### config.mk
export PLATFORM = asap7
export DESIGN_NAME = hazard_scoreboard
export DESIGN_NICKNAME = d
export VERILOG_FILES = /design/src/rtl/hazard_pkg.sv /design/src/rtl/hazard_match.sv /design/src/rtl/hazard_scoreboard.sv
export SDC_FILE = /design/constraint.sdc
export NUM_CORES = 1
export LEC_CHECK = 0
export BUFFER_PORTS_ARGS = -buffer_cell BUFx2_ASAP7_75t_R
export CORE_MARGIN = 1
export CORE_UTILIZATION = 50
export CORNER = WC
export CTS_CLUSTER_SIZE = 28
export DETAILED_ROUTE_END_ITERATION = 6
export GPL_TIMING_DRIVEN = 0
export PLACE_DENSITY = 0.74
export RECOVER_POWER = 25
export REMOVE_ABC_BUFFERS = 1
export SLEW_MARGIN = 20
export SYNTH_ARGS = -nofsm -noshare
export SYNTH_HDL_FRONTEND = slang
export SYNTH_SLANG_ARGS = --single-unit
### constraint.sdc
# times in ps, capacitances in fF
create_clock -name CLK -period 1630 [get_ports CLK]
set_clock_uncertainty 20 [all_clocks]
set_input_delay 0 -clock CLK [delete_from_list [all_inputs] [get_ports CLK]]
set_output_delay 0 -clock CLK [all_outputs]
set_load 2 [all_outputs]
### src/rtl/hazard_pkg.sv
// Shared types and constants for the hazard scoreboard and its match search.
// Scoreboard entries hold destination addresses up to RA_MAX bits wide.
package hazard_pkg;

  localparam int RA_MAX = 8;
  localparam int FWD_W  = 2;

  localparam logic [1:0] LAT_ALU  = 2'd1;
  localparam logic [1:0] LAT_LOAD = 2'd2;

  // Forward-select value meaning "take the register file"; nonzero values name a stage.
  localparam logic [FWD_W-1:0] FWD_RF = 2'd0;

  typedef struct packed {
    logic              vld;
    logic              we;
    logic [RA_MAX-1:0] dst;
    logic [1:0]        lat;
  } sbEntry_t;

  // Unknown latencies are treated as loads so a hazard is never missed.
  function automatic logic [1:0] normLat(input logic [1:0] lat);
    return (lat == LAT_ALU || lat == LAT_LOAD) ? lat : LAT_LOAD;
  endfunction

endpackage

### src/rtl/hazard_match.sv
// Youngest-producer search for one source operand across the scoreboard entries.
// Only entries FIRST..DEPTH are candidates; the lowest matching index wins.
module hazard_match
  import hazard_pkg::*;
#(
  parameter int DEPTH = 3,
  parameter int RA_W  = 5,
  parameter int FIRST = 1,
  parameter int IDX_W = $clog2(DEPTH + 1)
) (
  input  sbEntry_t         entries [1:DEPTH],
  input  logic [RA_W-1:0]  opReg,
  input  logic             opUse,
  output logic             hit,
  output logic [IDX_W-1:0] hitIdx,
  output logic [1:0]       hitLat
);

  logic [DEPTH:1] matchVec;

  generate
    for (genvar gi = 1; gi <= DEPTH; gi++) begin : gMatch
      assign matchVec[gi] = (gi >= FIRST) && entries[gi].vld && entries[gi].we && opUse
                            && (opReg != '0) && (entries[gi].dst == RA_MAX'(opReg));
    end
  endgenerate

  // Scan oldest to youngest so the youngest match is the last one written.
  always_comb begin
    hit    = 1'b0;
    hitIdx = '0;
    hitLat = LAT_ALU;
    for (int k = DEPTH; k >= 1; k--) begin
      if (matchVec[k]) begin
        hit    = 1'b1;
        hitIdx = IDX_W'(k);
        hitLat = entries[k].lat;
      end
    end
  end

endmodule

### src/rtl/hazard_scoreboard.sv
// Pipeline hazard scoreboard: tracks in-flight writers, raises stalls and flushes,
// selects forwarding sources for the E and D operands, and counts stall/flush cycles.
module hazard_scoreboard
  import hazard_pkg::*;
#(
  parameter int NREG  = 32,
  parameter int DEPTH = 3,
  parameter int CNT_W = 16,
  parameter int RA_W  = $clog2(NREG)
) (
  input  logic             CLK,
  input  logic             reset,
  input  logic             issue_i,
  input  logic [RA_W-1:0]  rs_i,
  input  logic [RA_W-1:0]  rt_i,
  input  logic             rs_use_i,
  input  logic             rt_use_i,
  input  logic             br_i,
  input  logic [RA_W-1:0]  dst_i,
  input  logic             we_i,
  input  logic [1:0]       lat_i,
  input  logic             redirect_i,
  output logic             stall_o,
  output logic             flush_d_o,
  output logic             flush_e_o,
  output logic [1:0]       fwd_ae_o,
  output logic [1:0]       fwd_be_o,
  output logic [1:0]       fwd_ad_o,
  output logic [1:0]       fwd_bd_o,
  output logic [CNT_W-1:0] stall_cnt_o,
  output logic [CNT_W-1:0] flush_cnt_o
);

  localparam int IDX_W = $clog2(DEPTH + 1);

  sbEntry_t         entries_reg [1:DEPTH];
  logic [RA_W-1:0]  eRs_reg, eRt_reg;
  logic             eRsUse_reg, eRtUse_reg;
  logic [CNT_W-1:0] stallCnt_reg, flushCnt_reg;

  logic             hitAE, hitBE, hitAD, hitBD;
  logic [IDX_W-1:0] idxAE, idxBE, idxAD, idxBD;
  logic [1:0]       latAE, latBE, latAD, latBD;
  logic             advance;
  sbEntry_t         dPacket;
  logic             unusedLat;

  hazard_match #(.DEPTH(DEPTH), .RA_W(RA_W), .FIRST(2)) uMatchAE (
    .entries(entries_reg), .opReg(eRs_reg), .opUse(eRsUse_reg),
    .hit(hitAE), .hitIdx(idxAE), .hitLat(latAE));
  hazard_match #(.DEPTH(DEPTH), .RA_W(RA_W), .FIRST(2)) uMatchBE (
    .entries(entries_reg), .opReg(eRt_reg), .opUse(eRtUse_reg),
    .hit(hitBE), .hitIdx(idxBE), .hitLat(latBE));
  hazard_match #(.DEPTH(DEPTH), .RA_W(RA_W), .FIRST(1)) uMatchAD (
    .entries(entries_reg), .opReg(rs_i), .opUse(rs_use_i),
    .hit(hitAD), .hitIdx(idxAD), .hitLat(latAD));
  hazard_match #(.DEPTH(DEPTH), .RA_W(RA_W), .FIRST(1)) uMatchBD (
    .entries(entries_reg), .opReg(rt_i), .opUse(rt_use_i),
    .hit(hitBD), .hitIdx(idxBD), .hitLat(latBD));

  // E-stage producer latency only matters to the stall decision made in D.
  assign unusedLat = ^{latAE, latBE};

  // A D consumer needs the value in D (branch) or one stage later (everything else).
  function automatic logic needStall(input logic hit, input logic [IDX_W-1:0] idx,
                                     input logic [1:0] lat, input logic br);
    logic [7:0] k;
    logic [7:0] l;
    k = 8'(idx);
    l = 8'(lat);
    return hit && (br ? (k <= l) : (k + 8'd1 <= l));
  endfunction

  assign stall_o   = issue_i & (needStall(hitAD, idxAD, latAD, br_i) |
                                needStall(hitBD, idxBD, latBD, br_i));
  assign flush_d_o = redirect_i & ~stall_o;
  assign flush_e_o = stall_o | flush_d_o;
  assign advance   = issue_i & ~stall_o;

  assign fwd_ae_o = hitAE ? FWD_W'(idxAE - IDX_W'(1)) : FWD_RF;
  assign fwd_be_o = hitBE ? FWD_W'(idxBE - IDX_W'(1)) : FWD_RF;
  assign fwd_ad_o = (hitAD && (8'(idxAD) > 8'(latAD))) ? FWD_W'(idxAD) : FWD_RF;
  assign fwd_bd_o = (hitBD && (8'(idxBD) > 8'(latBD))) ? FWD_W'(idxBD) : FWD_RF;

  always_comb begin
    dPacket = '0;
    if (advance) begin
      dPacket.vld = 1'b1;
      dPacket.we  = we_i;
      dPacket.dst = RA_MAX'(dst_i);
      dPacket.lat = normLat(lat_i);
    end
  end

  always_ff @(posedge CLK) begin
    if (reset) begin
      entries_reg[1] <= '0;
      eRs_reg        <= '0;
      eRt_reg        <= '0;
      eRsUse_reg     <= 1'b0;
      eRtUse_reg     <= 1'b0;
    end else begin
      entries_reg[1] <= dPacket;
      eRs_reg        <= rs_i;
      eRt_reg        <= rt_i;
      eRsUse_reg     <= advance & rs_use_i;
      eRtUse_reg     <= advance & rt_use_i;
    end
  end

  generate
    for (genvar gi = 2; gi <= DEPTH; gi++) begin : gShift
      always_ff @(posedge CLK) begin
        if (reset) entries_reg[gi] <= '0;
        else       entries_reg[gi] <= entries_reg[gi-1];
      end
    end
  endgenerate

  always_ff @(posedge CLK) begin
    if (reset) begin
      stallCnt_reg <= '0;
      flushCnt_reg <= '0;
    end else begin
      if (stall_o && (stallCnt_reg != '1))   stallCnt_reg <= stallCnt_reg + 1'b1;
      if (flush_d_o && (flushCnt_reg != '1)) flushCnt_reg <= flushCnt_reg + 1'b1;
    end
  end

  assign stall_cnt_o = stallCnt_reg;
  assign flush_cnt_o = flushCnt_reg;

endmodule

==> qor.txt, run 1 <==
Status = complete, no violations
Max Cap Violations = 0
Die height = 12.6 um
Vias per cell = 6.53
Final core utilization = 0.666
Max reg flops = 27
Core area = 108 um2
Filler cells = 539
RSZ-0062 raised after global routing = no
PD cells = 1210 nW/um2
Avg Inst Size Synth = 0.131 um2
Global-route wire length before repair = 1.89 mm
Synth Cell Area = 56.2 um2
M3 routed WL = 572 um
Unique cell type count in the Yosys netlist = 32
Area delta synth->final = 28.0%
Gr ovfl total = 0
Largest net degree at the start of global routing = 20
Clk sink count = 71
Worst slew margin = 0.351
Worst setup EP type = register
Synthesized-area fraction occupied by xor and xnor cells = 0.151
Final hold vios = 0
Die area = 159 um2
Sequential area share after synthesis = 0.369
Fmax achieved = 1.24 GHz
LEAKAGE = 0.927 uW
GP Congestion = 0.555
Dominant cell type by area after synthesis = DFFHQNx1
Reg clk slew, reported paths = 57 ps
Diodes inserted = 0
Total GRT Usage = 0.0898
Register area = 20.7 um2
Wl on M2 = 438 um
Compound-Gate Fraction of Synth Area = 0.112
Crit-path max FO = 7
Remaining DRCs = 0
Area of the multi-input gates = 32.3 um2
Clock Path Buffers = 2
CTS buffer count = 9
Port buffer count = 67
Vias in the first global route = 4253
Largest family of logic cells by synthesized area = simple AND/OR/NAND/NOR gates
Slew Viols, Final = 0
Adder-Cell Fraction of Synth Area = 0
Crit path time final = 804 ps
Nets = 619
Commonest non-fill, non-tap cell in the layout = BUFx2
Worst-Margin Slew = 208 ps
WHS = 8.80 ps
Setup TNS = 0 ps
Vias post-DR = 4406
Die Wd = 12.6 um
Htree depth = 3
Startpoint Class = register
Cells after Synth = 429
Drt first pass iters = 4
Critical path arrival = 860 ps
Setup Buffers After CTS = 0
Final worst-path cycle share = 0.494
Final wirelength = 1.14 mm
Most frequent cells in the layout = BUFx2, DFFHQNx1, INVx1, NOR2x1, AND2x2
Worst Path Required = 1686 ps
Worst-Skew Late Latency = 99 ps
Routed WL per cell = 1.69 um
Row count = 38
WL M4 = 95 um
Worst VDD drop = 0.495 mV
HPWL Detailed = 792 um
Starting DRT DRC Count = 97
Top-area cell type share of the netlist area = 0.369
Post-synthesis simple-gate area fraction = 0.311
TritonCTS clock tree = done
Share of cells above drive strength 1 = 0.506
Setup violations, final = 0
Initial Util = 0.520
Routed Antenna Nets = 0
Yosys reg bits = 71
Setup CP Type = reg2reg
Clock root cell = BUFx2
Hold WC Path Type = in2reg
Top post-synthesis cells by area = DFFHQNx1, XNOR2x2, XOR2x2, NOR2x1, AND2x2
PnR Total Power = 87.3 uW
Yosys warns = 1
I/O pins = 68
-- repair_timing --
| action | CTS | global route |
|---|---|---|
| setup endpoints to repair | 0 | 0 |
| gates resized for setup | 0 | 0 |
| hold buffers | 96 | 1 |
| hold endpoints to repair | 57 | 1 |
-- Yosys cell counts --
cell and number:
OA33x2 1, AOI21x1 7, OR2x2 9, BUFx2 14
AND2x2 36, OA31x2 1, OA22x2 1, OR5x1 8
OR3x1 9, OA21x2 7, INVx2 1, AND3x1 34
NOR2x1 37, OR4x1 5, AO32x1 1, AO221x1 2
NAND2x2 1, INVx1 45, AOI221x1 1, OAI21x1 3
NOR3x1 3, NAND3x1 2, AND4x1 19, DFFHQNx1 71
XNOR2x2 28, OA211x2 7, AO21x1 24, XOR2x2 25
NAND2x1 16, BUFx3 2, AOI211x1 2, AND5x1 7
-- worst max-delay path, cell delays in order (launching register included) --
cell	delay (ps)
DFFHQNx1	129
XOR2x2	66
AND4x1	69
AND4x1	58
NOR2x1	25
OA211x2	51
OR3x1	49
OAI21x1	62
AOI221x1	63
BUFx3	54
BUFx3	39
BUFx3	38
NAND2x1	18
AND3x1	36
-- metrics by stage --
stage	std cells	worst slack, ps	cell area (um2)
4_1_cts	674	834	71.9
6_report	675	826	71.9
3_5_place_dp	562	844	62.7
5_1_grt	675	803	71.9
3_3_place_gp	556	684	62.1
2_1_floorplan	413	770	55.0
-- cells by family (layout without fill, tap and decap cells) --
family | count (synthesis) | in the layout
xor+xnor | 53 | 53
simple gates | 186 | 186
compound gates | 57 | 57
buf+inv | 62 | 232
flops | 71 | 71
-- where the power goes --
part / internal [uW] / switching [uW] / total, uW
registers: 41.1 / 1.11 / 42.4
logic: 7.16 / 4.37 / 12.2
clock network: 18.1 / 14.5 / 32.7
total: 66.4 / 20.0 / 87.3
-- path summary, 6_finish.rpt --
path | from | cells past startpoint | to | slack (ps)
worst min register to register | entries_reg[35] | 1 | entries_reg[23] | 54
worst max register to register | entries_reg[14] | 13 | flush_cnt_o[6] | 826
worst min-delay path | dst_i[2] | 6 | entries_reg[28] | 9
worst max-delay path | entries_reg[14] | 13 | flush_cnt_o[6] | 826
-- final cells by class --
type,count,share of cell area
Tap cell,76,0.0308
Clock inverter,2,0.00203
Sequential cell,71,0.288
Inverter,46,0.0282
Timing Repair Buffer,170,0.175
Clock buffer,14,0.0274
Multi-Input combinational cell,296,0.448
-- routing by layer --
| metal | track usage | share of wire | up-vias |
|---|---|---|---|
| M3 | 0.186 | 0.50 | 227 |
| M6 | 0 | 0 | 0 |
| M4 | 0.0318 | 0.083 | 44 |
| M1 | - | - | 1778 |
| M2 | 0.191 | 0.38 | 2357 |
| M7 | 0 | 0 | - |
| M5 | 0.0293 | 0.029 | 0 |
Note: power is estimated with default switching activity, not from simulation.
==> run 2, diff against run 1 <==
==> constraint.sdc (replaced) <==
# times in ps, capacitances in fF
create_clock -name CLK -period 790 [get_ports CLK]
set_clock_uncertainty 20 [all_clocks]
set_input_delay 0 -clock CLK [delete_from_list [all_inputs] [get_ports CLK]]
set_output_delay 0 -clock CLK [all_outputs]
set_load 2 [all_outputs]
==> qor.txt, run 2 (same netlist as run 1, synthesis figures left out) <==
Worst-Margin Slew = 209 ps (was 208 ps)
Final worst-path cycle share = 0.967 (was 0.494)
HPWL Detailed = 792 um (unchanged)
Fmax achieved = 1.31 GHz (was 1.24 GHz)
M3 routed WL = 589 um (was 572 um)
Worst Path Required = 846 ps (was 1686 ps)
# resized after CTS = 0 (unchanged)
CP cell instances = XOR2x2, AND4x1, AND5x1, NOR3x1, OR2x2, OA33x2, OAI21x1, AOI221x1, BUFx3, BUFx3, BUFx3, NAND2x1, AND3x1 (was XOR2x2, AND4x1, AND4x1, NOR2x1, OA211x2, OR3x1, OAI21x1, AOI221x1, BUFx3, BUFx3, BUFx3, NAND2x1, AND3x1)
Critical path's most frequent cell = BUFx3 (unchanged)
Final hold vios = 0 (unchanged)
Filler cells = 511 (was 539)
Die height = 12.6 um (unchanged)
Reg clk slew, reported paths = 59 ps (was 57 ps)
R2R cell count = 13 (unchanged)
Gr ovfl total = 0 (unchanged)
Clock root cell = BUFx2 (unchanged)
Diodes inserted = 0 (unchanged)
Commonest non-fill, non-tap cell in the layout = BUFx2 (unchanged)
Final wirelength = 1.19 mm (was 1.14 mm)
Wl on M2 = 447 um (was 438 um)
Reg2Reg Capture Point = flush_cnt_o[6] (unchanged)
Core area = 108 um2 (unchanged)
Hold WC Path Type = in2reg (unchanged)
Register area = 20.7 um2 (unchanged)
Crit path time final = 764 ps (was 804 ps)
Starting DRT DRC Count = 91 (was 97)
CP endpoint = flush_cnt_o[6] (unchanged)
Critical path arrival = 820 ps (was 860 ps)
RSZ-0062 raised after global routing = no (unchanged)
Row count = 38 (unchanged)
Worst VDD drop = 1.09 mV (was 0.495 mV)
Status = complete, no violations (unchanged)
Clk sink count = 71 (unchanged)
Most frequent cells in the layout = BUFx2, DFFHQNx1, INVx1, NOR2x1, AND2x2 (unchanged)
Remaining DRCs = 0 (unchanged)
Initial Util = 0.520 (unchanged)
Setup CP Type = reg2reg (unchanged)
Clock Path Buffers = 2 (unchanged)
Routed Antenna Nets = 0 (unchanged)
Worst setup path start = entries_reg[6] (was entries_reg[14])
Port buffer count = 67 (unchanged)
Vias post-DR = 4539 (was 4406)
GR Util M2 = 0.196 (was 0.191)
PD cells = 2440 nW/um2 (was 1210 nW/um2)
LEAKAGE = 0.965 uW (was 0.927 uW)
Critical Path Max Stage Delay = 113 ps (was 129 ps)
R2r startpoint = entries_reg[6] (was entries_reg[14])
Final Cell Area = 73.8 um2 (was 71.9 um2)
Cell Area, Placed = 62.7 um2 (unchanged)
DP Worst Slack = 4.02 ps (was 844 ps)
Die area = 159 um2 (unchanged)
WL M4 = 115 um (was 95 um)
Gr busiest metal = M2 (unchanged)
Routed WL per cell = 1.69 um (about the same)
Drt first pass iters = 4 (unchanged)
Largest net degree at the start of global routing = 20 (unchanged)
CTS buffer count = 9 (unchanged)
Share of cells above drive strength 1 = 0.526 (was 0.506)
Critical path's slowest cell = DFFHQNx1 (unchanged)
Nets = 645 (was 619)
Max reg flops = 27 (unchanged)
Worst setup EP type = register (unchanged)
Htree depth = 3 (unchanged)
Vias in the first global route = 4265 (was 4253)
Slew Viols, Final = 0 (unchanged)
GP Congestion = 0.555 (unchanged)
Max Cap Violations = 0 (unchanged)
Worst setup margin = 25.7 ps (was 826 ps)
Die Wd = 12.6 um (unchanged)
Area delta synth->final = 31.4% (was 28.0%)
Worst-Skew Late Latency = 99 ps (about the same)
Vias per cell = 6.48 (was 6.53)
Total GRT Usage = 0.0904 (was 0.0898)
Area of the multi-input gates = 32.3 um2 (unchanged)
Global-route wire length before repair = 1.90 mm (was 1.89 mm)
R2R Setup Slk = 26 ps (was 826 ps)
Startpoint Class = register (unchanged)
Worst slew margin = 0.346 (was 0.351)
GR M4 Demand/Resource = 0.0296 (was 0.0318)
Crit-path max FO = 6 (was 7)
I/O pins = 68 (unchanged)
Setup violations, final = 0 (unchanged)
GR Util M3 = 0.185 (was 0.186)
TritonCTS clock tree = done (unchanged)
run 2: routing by layer:
layer,vias to the layer above,part of all wire
M1,1830,-
M2,2376,0.38
M3,287,0.50
M4,46,0.097
M5,0,0.029
M6,0,0
M7,-,0
run 2: power by group:
part           switching, uW  internal, uW  total, uW  leakage, uW
Clock                   30.1          37.3       67.5       0.0384
Combinational           9.55          15.3       25.6        0.740
Sequential              2.06          84.9       87.1        0.186
Total                   41.7           137        180        0.965
run 2: final cells by class:
type / instances / share of cell area
repair buffers: 196 / 0.196
clock buffers: 14 / 0.0267
well taps: 76 / 0.0300
clock inverters: 2 / 0.00198
inverters: 46 / 0.0275
multi-input cells: 296 / 0.437
flip-flops and latches: 71 / 0.281
run 2: worst min path at each step:
| stage | start | depth (start not counted) | slack (ps) | to |
|---|---|---|---|---|
| 6_report | dst_i[2] | 6 | 8 | entries_reg[28] |
| 5_1_grt | dst_i[2] | 6 | -0.1 | entries_reg[28] |
| 4_1_cts | dst_i[4] | 6 | 3 | entries_reg[30] |
| 3_5_place_dp | lat_i[0] | 2 | 12 | entries_reg[24] |
| 3_3_place_gp | lat_i[0] | 2 | 12 | entries_reg[24] |
| 2_1_floorplan | reset | 1 | -29 | stall_cnt_o[10] |
run 2: repair_timing:
| item | 4_1_cts | 5_1_grt |
|---|---|---|
| endpoints found under the setup margin | 6 | 8 |
| pin swaps | 0 | 3 |
| hold buffers | 96 | 1 |
| endpoints found under the hold margin | 57 | 1 |
| setup buffers | 5 | 21 |
run 2: critical path: cells and delay by family, from the launching register on:
kind,cells,cell delay (ps)
compound gates,3,145
flops,1,113
buf+inv,3,125
xor+xnor,1,62
simple gates,6,270
run 2: metrics by stage:
stage	TNS, ps	instances	hold WS, ps	power [uW]	util
2_1_floorplan	-264	413	-28.7	103	-
3_3_place_gp	-1367	556	11.9	108	0.575
3_5_place_dp	0	562	12.1	109	0.581
4_1_cts	0	679	3.45	179	0.668
5_1_grt	0	701	-0.113	185	0.683
6_report	0	701	8.30	180	0.683
==> run 3, diff against run 2 <==
--- a/config.mk
+++ b/config.mk
@@ -9,6 +9,7 @@
 export CORE_MARGIN = 1
 export CORE_UTILIZATION = 50
 export CORNER = WC
+export CTS_BUF_LIST = BUFx4_ASAP7_75t_R BUFx8_ASAP7_75t_R
 export CTS_CLUSTER_SIZE = 28
 export DETAILED_ROUTE_END_ITERATION = 6
 export GPL_TIMING_DRIVEN = 0
==> qor.txt, run 3 (same netlist as run 1, synthesis figures left out) <==
Starting DRT DRC Count = 88 (was 91)
Clock power frac = 0.327 (was 0.375)
Die Wd = 12.6 um (unchanged)
WL M4 = 101 um (was 115 um)
Worst-Margin Slew = 209 ps (about the same)
Reg clk slew, reported paths = 36 ps (was 59 ps)
Worst VDD drop = 0.978 mV (was 1.09 mV)
Max reg flops = 27 (unchanged)
Pint = 125 uW (was 137 uW)
HPWL Detailed = 792 um (unchanged)
Vias in the first global route = 4166 (was 4265)
Setup violations, final = 0 (unchanged)
Psw = 40.9 uW (was 41.7 uW)
Cell Area, Placed = 62.7 um2 (unchanged)
Final worst-path cycle share = 0.976 (was 0.967)
Crit-path max FO = 6 (unchanged)
M3 routed WL = 572 um (was 589 um)
Sw frac = 0.246 (was 0.232)
Status = complete, no violations (unchanged)
Crit path time final = 771 ps (was 764 ps)
Most frequent cells in the layout = BUFx2, DFFHQNx1, INVx1, NOR2x1, AND2x2 (unchanged)
Area of the multi-input gates = 32.3 um2 (unchanged)
Clock root cell = BUFx4 (was BUFx2)
Hold WC Path Type = in2reg (unchanged)
Routed WL per cell = 1.67 um (was 1.69 um)
Initial Util = 0.520 (unchanged)
Drt first pass iters = 2 (was 4)
Wl on M2 = 436 um (was 447 um)
Worst setup EP type = register (unchanged)
Register area = 20.7 um2 (about the same)
Filler cells = 551 (was 511)
Core area = 108 um2 (unchanged)
Max Cap Violations = 0 (unchanged)
Area delta synth->final = 28.7% (was 31.4%)
CTS buffer count = 9 (unchanged)
Sequential Power Share = 0.526 (was 0.484)
PnR Total Power = 166 uW (was 180 uW)
Row count = 38 (unchanged)
Clk sink count = 71 (unchanged)
GP Congestion = 0.555 (unchanged)
Setup CP Type = reg2reg (unchanged)
Die height = 12.6 um (unchanged)
Remaining DRCs = 0 (unchanged)
Global-route wire length before repair = 1.82 mm (was 1.90 mm)
Worst Path Required = 841 ps (was 846 ps)
Commonest non-fill, non-tap cell in the layout = BUFx2 (unchanged)
Final core utilization = 0.669 (was 0.683)
Routed Antenna Nets = 0 (unchanged)
Share of cells above drive strength 1 = 0.518 (was 0.526)
Vias per cell = 6.45 (was 6.48)
Vias post-DR = 4410 (was 4539)
Clock Path Buffers = 2 (unchanged)
TritonCTS clock tree = done (unchanged)
Startpoint Class = register (unchanged)
Gr ovfl total = 0 (unchanged)
Die area = 159 um2 (unchanged)
Total GRT Usage = 0.0858 (was 0.0904)
I/O pins = 68 (unchanged)
Nets = 628 (was 645)
Final wirelength = 1.14 mm (was 1.19 mm)
PD cells = 2300 nW/um2 (was 2440 nW/um2)
Slew Viols, Final = 0 (unchanged)
Logic pwr share = 0.147 (was 0.142)
Final Cell Area = 72.3 um2 (was 73.8 um2)
Final hold vios = 0 (unchanged)
LEAKAGE = 0.941 uW (was 0.965 uW)
Critical path arrival = 822 ps (was 820 ps)
Diodes inserted = 0 (unchanged)
Htree depth = 3 (unchanged)
Port buffer count = 67 (unchanged)
Worst-Skew Late Latency = 92 ps (was 99 ps)
Largest net degree at the start of global routing = 28 (was 20)
Fmax achieved = 1.30 GHz (was 1.31 GHz)
WHS = 5.57 ps (was 8.30 ps)
Worst slew margin = 0.348 (was 0.346)
==> run 3: cell count changes in the layout (fill, tap and decap cells not counted), sizes merged <==
cell,delta
BUF,-20
INV,+3
==> run 3: worst max-delay path: stages (launching register included) <==
cell,delay (ps)
DFFHQNx2,115
XOR2x2,60
AND4x1,71
AND4x1,58
NOR2x1,25
OA211x2,51
OR3x1,49
OAI21x1,56
AOI221x1,59
BUFx3,50
BUFx3,38
BUFx3,38
NAND2x1,18
AND3x1,36
==> run 3: area by class of cell <==
| type | count | share of cell area |
|---|---|---|
| multi-input cells | 296 | 0.446 |
| flip-flops and latches | 71 | 0.287 |
| repair buffers | 179 | 0.185 |
| well taps | 76 | 0.0307 |
| inverters | 46 | 0.0280 |
| clock buffers | 11 | 0.0176 |
| clock inverters | 5 | 0.00525 |
==> run 3: power by group through the flow <==
stage | registers [uW] | logic, uW | clock network [uW]
4_1_cts | 87.6 | 22.9 | 54.9
5_1_grt | 87.5 | 25.6 | 57.4
3_5_place_dp | 90.9 | 18.3 | 0
6_report | 87.5 | 24.5 | 54.4
2_1_floorplan | 90.5 | 12.5 | 0
3_3_place_gp | 90.9 | 17.4 | 0
==> run 3: per-layer routing <==
metal  track usage  share of wire  up-vias
M6               0              0        0
M3           0.180           0.50      234
M1               -              -     1796
M7               0              0        -
M5          0.0316          0.029        0
M2           0.181           0.38     2338
M4          0.0254          0.088       42
==> run 3: what timing repair did <==
action | in CTS | in global routing
gates resized for setup | 0 | 3
endpoints found under the hold margin | 53 | 24
hold buffers | 74 | 3
setup endpoints to repair | 0 | 7
setup buffers | 0 | 27
==> run 3: final timing paths <==
path,start,endpoint,slack [ps],cells past startpoint
worst max-delay path,entries_reg[18],flush_cnt_o[6],19,13
worst min-delay path,rs_use_i,eRsUse_reg,6,5
worst min register to register,entries_reg[35],entries_reg[23],56,1
worst max register to register,entries_reg[18],flush_cnt_o[6],19,13
==> run 3: metrics by stage <==
stage          worst slack (ps)  instances  TNS [ps]
2_1_floorplan             -69.7        413      -264
3_3_place_gp               -156        556     -1367
3_5_place_dp               4.02        562         0
4_1_cts                    1.03        652         0
5_1_grt                   -2.79        684     -3.60
6_report                   19.0        684         0
